**src/rtl/operand_sequencer_pkg.sv**
```systemverilog
// Shared types and default sizes for the operand sequencer that feeds the 4-bit adder.
// Shared by the sequencer top, its key synchroniser and the board-level wrapper.
package operand_sequencer_pkg;

    localparam int DEFAULT_WIDTH       = 4;
    localparam int DEFAULT_CNT_WIDTH   = 8;
    localparam int DEFAULT_SYNC_STAGES = 2;

    // Code 2'd3 is never entered on purpose; the FSM treats it as a fault and recovers.
    typedef enum logic [1:0] {
        WAIT_A  = 2'd0,
        WAIT_B  = 2'd1,
        PRESENT = 2'd2,
        ILLEGAL = 2'd3
    } seq_state_t;

endpackage

```
**src/rtl/operand_sequencer_key_edge_sync.sv**
```systemverilog
// Brings the asynchronous active-low pushbutton into the clock domain and
// produces a single-cycle press pulse for each falling edge of the key.
module key_edge_sync #(
    parameter int SYNC_STAGES = 2
) (
    input  logic clk,
    input  logic rst,
    input  logic key_n,
    output logic press
);

    logic [SYNC_STAGES-1:0] sync_q;
    logic                   hist_q;

    // Reset to the released level so a key held through reset still yields one press.
    always_ff @(posedge clk) begin
        if (rst) begin
            sync_q <= '1;
            hist_q <= 1'b1;
        end else begin
            sync_q <= {sync_q[SYNC_STAGES-2:0], key_n};
            hist_q <= sync_q[SYNC_STAGES-1];
        end
    end

    assign press = hist_q & ~sync_q[SYNC_STAGES-1];

endmodule

```
**src/rtl/operand_sequencer.sv**
```systemverilog
// Collects operand A, operand B and carry-in from one switch bus over two key
// presses and offers them to the adder with a valid/ready handshake.
module operand_sequencer
    import operand_sequencer_pkg::*;
#(
    parameter int WIDTH       = DEFAULT_WIDTH,
    parameter int SYNC_STAGES = DEFAULT_SYNC_STAGES,
    parameter int CNT_WIDTH   = DEFAULT_CNT_WIDTH
) (
    input  logic                 clk,
    input  logic                 rst,
    input  logic                 key_n,
    input  logic [WIDTH-1:0]     data_in,
    input  logic                 cin_in,
    output logic [WIDTH-1:0]     op_a,
    output logic [WIDTH-1:0]     op_b,
    output logic                 op_cin,
    output logic                 op_valid,
    input  logic                 op_ready,
    output logic [1:0]           state_dbg,
    output logic [CNT_WIDTH-1:0] txn_count,
    output logic                 err_overrun
);

    seq_state_t           state_q;
    seq_state_t           state_d;
    logic [WIDTH-1:0]     op_a_d;
    logic [WIDTH-1:0]     op_b_d;
    logic                 op_cin_d;
    logic                 op_valid_d;
    logic [CNT_WIDTH-1:0] txn_count_d;
    logic                 err_overrun_d;
    logic                 press;

    key_edge_sync #(
        .SYNC_STAGES (SYNC_STAGES)
    ) u_key_edge_sync (
        .clk   (clk),
        .rst   (rst),
        .key_n (key_n),
        .press (press)
    );

    always_ff @(posedge clk) begin
        if (rst) begin
            state_q     <= WAIT_A;
            op_a        <= '0;
            op_b        <= '0;
            op_cin      <= 1'b0;
            op_valid    <= 1'b0;
            txn_count   <= '0;
            err_overrun <= 1'b0;
        end else begin
            state_q     <= state_d;
            op_a        <= op_a_d;
            op_b        <= op_b_d;
            op_cin      <= op_cin_d;
            op_valid    <= op_valid_d;
            txn_count   <= txn_count_d;
            err_overrun <= err_overrun_d;
        end
    end

    // Operands are deliberately held after a transfer; only the next capture replaces them.
    always_comb begin
        state_d       = state_q;
        op_a_d        = op_a;
        op_b_d        = op_b;
        op_cin_d      = op_cin;
        op_valid_d    = op_valid;
        txn_count_d   = txn_count;
        err_overrun_d = err_overrun;

        case (state_q)
            WAIT_A: begin
                if (press) begin
                    op_a_d  = data_in;
                    state_d = WAIT_B;
                end
            end
            WAIT_B: begin
                if (press) begin
                    op_b_d     = data_in;
                    op_cin_d   = cin_in;
                    op_valid_d = 1'b1;
                    state_d    = PRESENT;
                end
            end
            PRESENT: begin
                if (press) begin
                    err_overrun_d = 1'b1;
                end
                if (op_ready) begin
                    op_valid_d  = 1'b0;
                    txn_count_d = txn_count + 1'b1;
                    state_d     = WAIT_A;
                end
            end
            default: begin
                state_d = WAIT_A;
            end
        endcase
    end

    assign state_dbg = state_q;

endmodule

```
**config.mk**
```make
export PLATFORM = ihp-sg13g2
export DESIGN_NAME = operand_sequencer
export DESIGN_NICKNAME = d
export VERILOG_FILES = /design/src/rtl/operand_sequencer_pkg.sv /design/src/rtl/operand_sequencer_key_edge_sync.sv /design/src/rtl/operand_sequencer.sv
export SDC_FILE = /design/constraint.sdc
export NUM_CORES = 1
export LEC_CHECK = 0
export BUFFER_PORTS_ARGS = -buffer_cell sg13g2_buf_4
export CELL_PAD_IN_SITES_DETAIL_PLACEMENT = 1
export CELL_PAD_IN_SITES_GLOBAL_PLACEMENT = 1
export CORE_MARGIN = 20
export CORE_UTILIZATION = 25
export DETAILED_ROUTE_END_ITERATION = 8
export PLACE_DENSITY = 0.62
export SETUP_SLACK_MARGIN = 0.5
export SLEW_MARGIN = 40
export SYNTH_ARGS = -nofsm -noshare
export SYNTH_HDL_FRONTEND = slang
export SYNTH_SLANG_ARGS = --single-unit
```
**constraint.sdc**
```tcl
create_clock -name clk -period 1.15 [get_ports clk]
set_input_delay 0.1725 -clock clk [delete_from_list [all_inputs] [get_ports clk]]
set_output_delay 0.1725 -clock clk [all_outputs]
set_load 0.05 [all_outputs]
```
Word-level counts from Yosys, hierarchy flattened
Cells that the tools add are included.

storage, ports and cells
  register bits = 24
  input bits = 9
  output and inout port bits = 21
  word-level logic and storage cells = 32

cells by class
  add/subtract/negate cells = 1
  eq/ne operators = 5
  muxes and demuxes = 7
  bitwise logic cells = 2
  reductions and logical operators = 8

operators by type and width
  cell                   count
  $add A8 B1 Y8 const B  1
  $reduce_and A2 Y1      4
  $mux W2                3
  $ne A2 B2 Y1 const B   3
  $pmux W2 S3            1
  $reduce_and A3 Y1      2
  $eq A2 B1 Y1 const B   1
  $eq A2 B2 Y1 const B   1
  $logic_not A2 Y1       1
  $mux W1                2
  $pmux W1 S2            1
  $reduce_bool A2 Y1     1
  $and A1 B1 Y1          1
  $not A1 Y1             1

Depth between registers and ports, before layout
Gate-level depths: netlist of the first run.

  depth in word-level cells = 4
  mapped depth = 5
  depth with buffers taken out = 4

Modules after synthesis
From an unflattened synthesis of the first run, not the netlist that was laid out.

second synthesis, totals
  cells, all modules = 97
  area total of the unflattened synthesis = 1906.9 um^2

modules (own cells, without submodules)
  module             instances  cells an instance  area each (um^2)  sequential area each (um^2)
  operand_sequencer  1          89                 1716.4            1028.8
  key_edge_sync      1          8                  190.5             147.0

Worst setup path before layout of the first run
Ideal clock, no wire load.

  kind = reg-to-reg
  start point = reg state_q[1], in the netlist state_dbg[1]
  end point = reg txn_count[7]
  setup time = 0.124 ns
  arrival = 0.911 ns
  required time = 1.026 ns
  setup slack = 0.116 ns
  stages on the path, launching flop included = 6
  path buffers = 1
  clock period less this slack = 1.034 ns
  cells stage by stage = dfrbpq_1 > nand3b_1 > buf_4 > nor4_1 > xnor2_1 > nor2_1

between the ends
  longest elaborated chain between the ends = 2

RTL lines
  what                         RTL line                 source
  start, declared              operand_sequencer.sv:25  seq_state_t state_q;
  start signal, assigned       operand_sequencer.sv:54  state_q <= state_d;
  $eq A2 B2 Y1                 operand_sequencer.sv:74  case (state_q)
  $reduce_and A2 Y1 (no line)  n/a
  end signal, assigned         operand_sequencer.sv:59  txn_count <= txn_count_d;
  end, declared                operand_sequencer.sv:21  output logic [CNT_WIDTH-1:0] txn_count,

Every way passes these cells.
A chain may end at the register's enable or synchronous reset.

Worst setup path in the final report of the first run
  start point = reg u_key_edge_sync.hist_q
  end point = reg op_b[2]

between the ends
  longest elaborated chain between the ends = 2

RTL lines
  what                         RTL line                               source
  start, declared              operand_sequencer_key_edge_sync.sv:13  logic hist_q;
  start signal, assigned       operand_sequencer_key_edge_sync.sv:22  hist_q <= sync_q[SYNC_STAGES-1];
  $and A1 B1 Y1                operand_sequencer_key_edge_sync.sv:26  assign press = hist_q & ~sync_q[SYNC_STAGES-1];
  $reduce_and A2 Y1 (no line)  n/a
  end signal, assigned         operand_sequencer.sv:56                op_b <= op_b_d;
  end, declared                operand_sequencer.sv:16                output logic [WIDTH-1:0] op_b,

Every way passes these cells.

==> results of run 1 <==
kinds of logic after synthesis:
kind of cell | share of synthesized area, %
and+or+nand+nor | 20.3
DFF | 61.4
xor gates and xnor gates | 6.82
AOI/OAI and AO/OA | 3.31
buffers and inverters | 3.13
muxes | 4.73
other | 0.379
cell type report:
type / instances / area, um^2 / area share, %
clock buffers: 8 / 94.3 / 2.74
multi-input cells: 64 / 746 / 21.7
repair buffers: 73 / 1200 / 34.8
tie cells: 24 / 174 / 5.07
flip-flops and latches: 24 / 1210 / 35.2
inverters: 3 / 16.3 / 0.475
worst min-delay path by stage:
stage	slack, ps	end	depth (start not counted)
floorplan	230	state_dbg[0]	1
global placement	280	u_key_edge_sync.sync_q[1]	1
detailed placement	280	u_key_edge_sync.sync_q[1]	1
CTS	140	op_a[0]	3
global route	140	op_a[0]	3
finish	140	err_overrun	2
critical path: cells and delay by family (launching register included):
kind | cells | cell delay (ps)
AND/OR/NAND/NOR | 3 | 350
flip-flops | 1 | 190
multiplexers | 1 | 130
buffers and inverters | 1 | 120
sequential cells by signal (all words and copies together) (netlist names):
name                    flops
err_overrun                 1
op_a                        4
op_b                        4
op_cin                      1
op_valid                    1
state_dbg                   2
txn_count                   8
u_key_edge_sync.hist_q      1
u_key_edge_sync.sync_q      2
cells in the mapped netlist, drive strengths merged, types with 3 or more instances:
cell    instances  area share, %
nand2           7            2.7
nor2b           7            3.5
nor3            3            1.4
xor2            3            2.3
a21oi           7            3.3
nor2           10            3.8
or2             3            1.4
xnor2           6            4.5
mux2            5            4.7
dfrbpq         24             61
buf             4            2.3
inv             3           0.85
nor4            3            2.3
nand2b          5            2.4
what timing repair did:
action	CTS	global route
endpoints found under the setup margin	41	42
setup buffers	26	12
pin swaps	10	7
resized for setup	53	14
report_power, final:
group	internal, mW	switching (mW)
sequential	1.13	0.00679
combinational	0.0550	0.0521
clock	0.190	0.181
layer usage:
metal	share of wire, %	global-route usage (%)
Metal2	59	9.39
Metal4	0.091	0
Metal3	41	5.69
Metal5	0	0
==> run metrics, run 1 <==
commonest cells after routing, fill and taps aside sg13g2_buf_1 (30), sg13g2_tiehi (24), sg13g2_buf_8 (24), sg13g2_dfrbpq_2 (19), sg13g2_buf_4 (15); via total after detailed routing just under 900; wire per inst 22.4 um; final net count approximately 200; Metal2 wire length 2580 um; shortest period the worst path allows 916 ps; slowest CP cell sg13g2_dfrbpq_1; Clock Tree Buf Depth 2; placed standard-cell area between 2000 and 3000 um^2; clock slew seen by the registers of the worst setup and hold paths 50 ps; slew at the pin closest to its max-slew limit 146 ps; delay of the slowest critical-path stage about 190 ps; weighted congestion reported at the end of routability-driven placement 0.511; most common library cell in the layout ignoring fill and taps sg13g2_buf_1; Total Die Area between 15000 and 20000 um^2; number of H-tree branching levels 2; residual overflow from global routing 0; average instance area after synthesis 20.0 um^2; flip-flop and latch count after synthesis 24; area inside the core boundary 7260 um^2; end of the worst register-to-register path op_b[2]; run status completed; count of maximum capacitance violations 0; Power, Total between 1.5 and 2 mW; hold path startpoint rst; cell area power density around 470 nW/um^2; Peak VDD IR 3390 uV; Setup Viol. Count Final 0; ports placed on the boundary 30; end of the critical path op_b[2]; share of the clock period used by the worst path 79.7%; Syn Std Cell Area 1920 um^2; post-synthesis instance total 96; number of unique standard cell types used by synthesis 21; setup TNS after final layout 0 ps; initial core utilization a little over a quarter; number of hold-slack violations in the final timing report 0; Setup Crit Path Kind reg -> reg; largest fanout on the critical path 6; final core utilization 47.3%; proportion of layout cells with a drive suffix above 1 43.4%; Overall Global Routing Usage 3.65%; overall die width 128 um; Max-Slew Margin vs Limit 94.2%; synthesis-to-layout area growth 79.5%; reg2reg start u_key_edge_sync.hist_q; Worst setup SP type flip-flop; data required time at the worst endpoint 1210 ps; clock net sink count 24; hold buffer count at cts 0; total wire length after detailed routing 4380 um; vertical die dimension 128 um; via density per instance 4.53; count of buffers from port buffering 29; series of cell instances along the critical path nor2b_2 > nand3b_1 > buf_8 > mux2_1 > nor2b_1; number of antenna-violating nets in the routed design 0; startpoint of the worst setup timing path u_key_edge_sync.hist_q; reg-to-reg setup timing slack 230 ps; class of the worst hold path in -> reg; number of well taps 0; setup repair after global routing missed its margin true; vias in the first global route between 900 and 1000; number of search-and-repair iterations in the first detailed-routing pass 3; pin count of the biggest net entering global routing 9; non-filler cells, final 196; wire length on Metal4 4 um; CTS tree done; Yosys warning count 1; final count of pins violating max slew 0; Inserted Diodes 0; setup slack after placement 160 ps; Peak Freq 1090 MHz; most used flip-flop cell after synthesis sg13g2_dfrbpq_1; number of placed instances, taps included 150; CTS Buf Count 5; reported leakage power 261 nW; detailed-placement wirelength estimate 2990 um; max-fanout violation count 0; global-route wire length before repair 6430 um; First DRT Iteration DRCs 29; part of the Yosys area used for sequential elements between 60 and 70%; depth of the worst register-to-register path 5; Root Driver sg13g2_buf_4; setup slack of the critical path after layout approximately 230 ps; number of design rule violations left after detail routing 0; initial antenna violation count 0; clk_skew 4.20 ps; DR WL Metal3 1800 um; number of fill cells 459; worst hold slack approximately 140 ps; WP data arrival 980 ps; Final Instance Area 3440 um^2; CP Capture Type flip-flop; number of rows in the core area 22; insertion delay to the later sink of the worst-skew pair roughly 190 ps
(Power assumes the default switching activity.)
==> run 2, diff against run 1 <==
- clock period: 1.15 -> 0.9 ns (I/O delays scaled with it)
==> run metrics, run 2 (synthesis gave the netlist of run 1 again) <==
most flop-heavy register txn_count; share of power burned in registers approximately 71%; overall die width 128 um; number of design rule violations left after detail routing 0; detailed-placement wirelength estimate 2980 um; initial core utilization approximately a quarter; setup repair after global routing missed its margin true; depth of the worst register-to-register path 5; Overall Global Routing Usage roughly 4%; synthesis-to-layout area growth 77.7%; count of buffers from port buffering 29; Metal2 wire length 2460 um; series of cell instances along the critical path nand3b_1 > buf_4 > nor4_2 > xnor2_1 > nor2_1; number of hold-slack violations in the final timing report 0; endpoint of the worst hold path err_overrun; CTS Buf Count 5; Clock Tree Buf Depth 2; failing checks negative setup slack; clock net sink count 24; final net count 199; global-route wire length before repair between 6000 and 7000 um; via total after detailed routing 854; count of maximum capacitance violations 0; number of well taps 0; reg-to-reg setup timing slack -8 ps; number of antenna-violating nets in the routed design 0; residual overflow from global routing 0; Setup Crit Path Kind reg -> reg; vias in the first global route approximately 980; Setup Viol. Count Final 3; insertion delay to the later sink of the worst-skew pair 190 ps; commonest cells after routing, fill and taps aside sg13g2_buf_1 (25), sg13g2_buf_8 (25), sg13g2_tiehi (24), sg13g2_dfrbpq_2 (22), sg13g2_buf_4 (15); clk_skew approximately 1.3 ps; setup slack after placement 18.7 ps; Peak VDD IR 3100 uV; weighted congestion reported at the end of routability-driven placement approximately 0.5; combinational share of power under 10%; slew at the pin closest to its max-slew limit 152 ps; number of placed instances, taps included 157; biggest regs txn_count x8, op_a x4, op_b x4; via density per instance 4.52; initial antenna violation count 0; shortest period the worst path allows 908 ps; First DRT Iteration DRCs 13; Inserted Diodes 0; number of H-tree branching levels 2; hold path startpoint rst; wire per inst approximately 23 um; vertical die dimension ~130 um; number of rows in the core area 22; Peak Freq 1100 MHz; worst hold slack 104 ps; Worst setup SP type flip-flop; Total Die Area 16300 um^2; reported leakage power 261 nW; Largest register FFs 8; Net Sw Power 312 uW; number of search-and-repair iterations in the first detailed-routing pass 4; cell area power density between 600 and 700 nW/um^2; class of the worst hold path in -> reg; hold buffer count at cts 0; setup slack of the critical path after layout -7.67 ps; hold path cells 2; CP Capture Type flip-flop; share of the clock period used by the worst path 101%; Root Driver sg13g2_buf_4; largest fanout on the critical path 5; CTS tree done; end of the worst register-to-register path txn_count[6]; WP data arrival 990 ps; proportion of layout cells with a drive suffix above 1 45.5%; max-fanout violation count 0; pin count of the biggest net entering global routing 9; Switching Fraction 15.2%; non-filler cells, final roughly 190; DR WL Metal3 1890 um; delay of the slowest critical-path stage ~210 ps; slowest CP cell sg13g2_dfrbpq_2; clock slew seen by the registers of the worst setup and hold paths 50 ps; area inside the core boundary 7260 um^2; data required time at the worst endpoint 980 ps; ports placed on the boundary 30; run status finished, violations left; reg2reg start state_dbg[1]; clock network fraction of design power 22.1%; Max-Slew Margin vs Limit 94.0%; final count of pins violating max slew 0; total wire length after detailed routing 4350 um; cell-internal power 1.74 mW; wire length on Metal4 7 um
-- run 2: area by class of cell --
cell class                      count  area (um^2)
Fill cell                         474         3860
Timing Repair Buffer               68         1170
Tie cell                           24          174
Inverter                            3         16.3
Multi-Input combinational cell     64          748
Clock buffer                        6         79.8
Sequential cell                    24         1220
-- run 2: worst max path at each step --
| stage | startpoint | to | slack (ps) | cells past startpoint |
|---|---|---|---|---|
| 3_3_place_gp | op_ready | txn_count[5] | 50 | 6 |
| 3_5_place_dp | op_ready | txn_count[6] | 20 | 6 |
| 6_report | state_dbg[1] | txn_count[6] | -8 | 5 |
| 2_1_floorplan | state_dbg[0] | txn_count[7] | 3 | 5 |
| 5_1_grt | state_dbg[1] | txn_count[6] | -80 | 5 |
| 4_1_cts | state_dbg[0] | txn_count[6] | 20 | 5 |
-- run 2: power by group through the flow --
stage | clock network (mW) | logic [mW] | registers [mW]
floorplan | 0 | 0.0376 | 1.49
global placement | 0 | 0.107 | 1.48
detailed placement | 0 | 0.110 | 1.48
CTS | 0.473 | 0.135 | 1.46
global route | 0.517 | 0.153 | 1.46
finish | 0.454 | 0.143 | 1.46
-- run 2: critical path, delay by kind of cell, from the launching register on --
kind | cells | cell delay [ps]
simple gates | 3 | 340
flops | 1 | 210
xor+xnor | 1 | 120
buf+inv | 1 | 130
-- run 2: metal layers --
metal / track usage [%] / vias up / part of all wire (%)
Metal2: 10.1 / 355 / 56
Metal3: 5.98 / 2 / 43
Metal4: 0 / 0 / 0.16
Metal5: 0 / - / 0
Metal1: - / 497 / -
-- run 2: repair_timing --
item / CTS / global route
setup buffers: 22 / 4
endpoints found under the setup margin: 44 / 44
gates resized for setup: 45 / 11
pin swaps: 8 / 5
-- run 2: per-stage QoR --
stage	power [mW]	instance area [um^2]	utilization (%)	setup TNS (ps)
4_1_cts	2.07	3270	45.0	0
5_1_grt	2.13	3410	46.9	-448
3_5_place_dp	1.59	2640	36.4	0
6_report	2.06	3410	46.9	-10.1
2_1_floorplan	1.53	2140	-	0
3_3_place_gp	1.58	2640	36.4	0
==> run 3, diff against run 2 <==
- SETUP_SLACK_MARGIN: 0.5 -> 0.15
==> run metrics, run 3 (synthesis gave the netlist of run 1 again) <==
run status finished, violations left; failing checks negative setup slack; share of the clock period used by the worst path 102%; initial antenna violation count 0; hold buffer count at cts 0; biggest regs txn_count x8, op_a x4, op_b x4; clock slew seen by the registers of the worst setup and hold paths ~50 ps; final count of pins violating max slew 0; most common library cell in the layout ignoring fill and taps sg13g2_buf_4; Setup Viol. Count Final 4; shortest period the worst path allows 920 ps; synthesis-to-layout area growth 62.2%; detailed-placement wirelength estimate roughly 3000 um; setup slack of the critical path after layout -20.1 ps; vertical die dimension 128 um; number of search-and-repair iterations in the first detailed-routing pass 4; number of hold-slack violations in the final timing report 0; wire length on Metal4 around 5 um; most flop-heavy register txn_count; count of maximum capacitance violations 0; via total after detailed routing 828; number of fill cells 495; total wire length after detailed routing 4120 um; global-route wire length before repair 6250 um; number of design rule violations left after detail routing 0; Worst setup SP type flip-flop; WP data arrival 990 ps; Largest register FFs 8; count of buffers from port buffering 29; via density per instance 4.63; Setup Crit Path Kind reg -> reg; class of the worst hold path in -> reg; number of antenna-violating nets in the routed design 0; Clock Tree Buf Depth 2; weighted congestion reported at the end of routability-driven placement 0.510; CTS Buf Count 5; wire per inst 23.0 um; First DRT Iteration DRCs 31; Inserted Diodes 0; max-fanout violation count 0; area inside the core boundary 7260 um^2; residual overflow from global routing 0; Metal2 wire length 2360 um; Power, Total 2.09 mW; final net count ~190; initial core utilization 26.4%; number of rows in the core area 22; ports placed on the boundary 30; number of H-tree branching levels 2; Overall Global Routing Usage 3.70%; insertion delay to the later sink of the worst-skew pair 200 ps; setup repair after global routing missed its margin true; Root Driver sg13g2_buf_4; CTS tree done; data required time at the worst endpoint 970 ps; Peak VDD IR 5100 uV; slew at the pin closest to its max-slew limit 198 ps; reported leakage power 269 nW; DR WL Metal3 about 1800 um; vias in the first global route 902; cell area power density 671 nW/um^2; proportion of layout cells with a drive suffix above 1 a little over two fifths; Peak Freq 1090 MHz; number of well taps 0; clk_skew around 2.6 ps; largest fanout on the critical path 4; Max-Slew Margin vs Limit 92.1%; final core utilization 42.8%; overall die width 128 um; CP Capture Type flip-flop; commonest cells after routing, fill and taps aside sg13g2_buf_4 (31), sg13g2_tiehi (24), sg13g2_dfrbpq_1 (17), sg13g2_buf_1 (14), sg13g2_buf_8 (9); pin count of the biggest net entering global routing 9; Total Die Area 16300 um^2; clock net sink count 24
## run 3: cell count changes in the layout (fill, tap and decap cells not counted), moves of 2 or more
cell / previous run / this run
sg13g2_buf_1: 25 / 14
sg13g2_dfrbpq_1: 2 / 17
sg13g2_nor2b_1: 6 / 3
sg13g2_buf_8: 25 / 9
sg13g2_buf_4: 15 / 31
sg13g2_nor2b_2: 1 / 4
sg13g2_buf_2: 4 / 7
sg13g2_buf_16: 5 / 3
sg13g2_dfrbpq_2: 22 / 7
## run 3: cell type report
cell class | count | area (um^2) | share of cell area, %
sequential | 24 | 1190 | 38.2
timing repair buffer | 56 | 869 | 28.0
multi-input combinational | 64 | 764 | 24.6
tie | 24 | 174 | 5.60
clock buffer | 8 | 94.3 | 3.04
inverter | 3 | 18.1 | 0.584
## run 3: path summary, 6_finish.rpt
path                            depth (start not counted)  slack [ps]                         to                 startpoint
worst min register to register                          1         290  u_key_edge_sync.sync_q[1]  u_key_edge_sync.sync_q[0]
worst min-delay path                                    2         100                     op_cin                        rst
worst max register to register                          5         -20                    op_b[2]     u_key_edge_sync.hist_q
worst max-delay path                                    5         -20                    op_b[2]     u_key_edge_sync.hist_q
## run 3: stage by stage
stage / cell area (um^2) / instances / worst slack (ps) / hold WS (ps) / TNS, ps
floorplan: 2120 / 119 / 0.247 / 193 / 0
global route: 3110 / 179 / -81.6 / 90.6 / -424
global placement: 2590 / 156 / 30.4 / 270 / 0
detailed placement: 2590 / 156 / 2.14 / 270 / 0
finish: 3110 / 179 / -20.1 / 96.8 / -68.3
CTS: 2940 / 174 / -10.8 / 96.5 / -21.8
## run 3: worst max-delay path, stage by stage (launching register included)
cell and delay [ps]:
sg13g2_dfrbpq_1 190, sg13g2_nor2b_2 110, sg13g2_nand3b_1 130, sg13g2_buf_2 140, sg13g2_mux2_1 140, sg13g2_nor2b_1 90
## run 3: layer usage
layer / GRT usage [%] / part of all wire (%) / vias to the layer above
Metal5: 0 / 0 / -
Metal4: 0 / 0.12 / 0
Metal3: 5.64 / 43 / 4
Metal2: 9.65 / 57 / 349
Metal1: - / - / 475
## run 3: what timing repair did
| item | 4_1_cts | 5_1_grt |
|---|---|---|
| resized for setup | 22 | 16 |
| pin swaps | 8 | 6 |
| setup endpoints to repair | 20 | 24 |
| endpoints found under the hold margin | 0 | 0 |
| setup buffers | 10 | 5 |
## run 3: power by group
group | internal (mW) | switching, mW | total, mW
logic | 0.0763 | 0.0702 | 0.147
clock network | 0.243 | 0.243 | 0.486
registers | 1.45 | 0.00730 | 1.45
total | 1.76 | 0.321 | 2.09
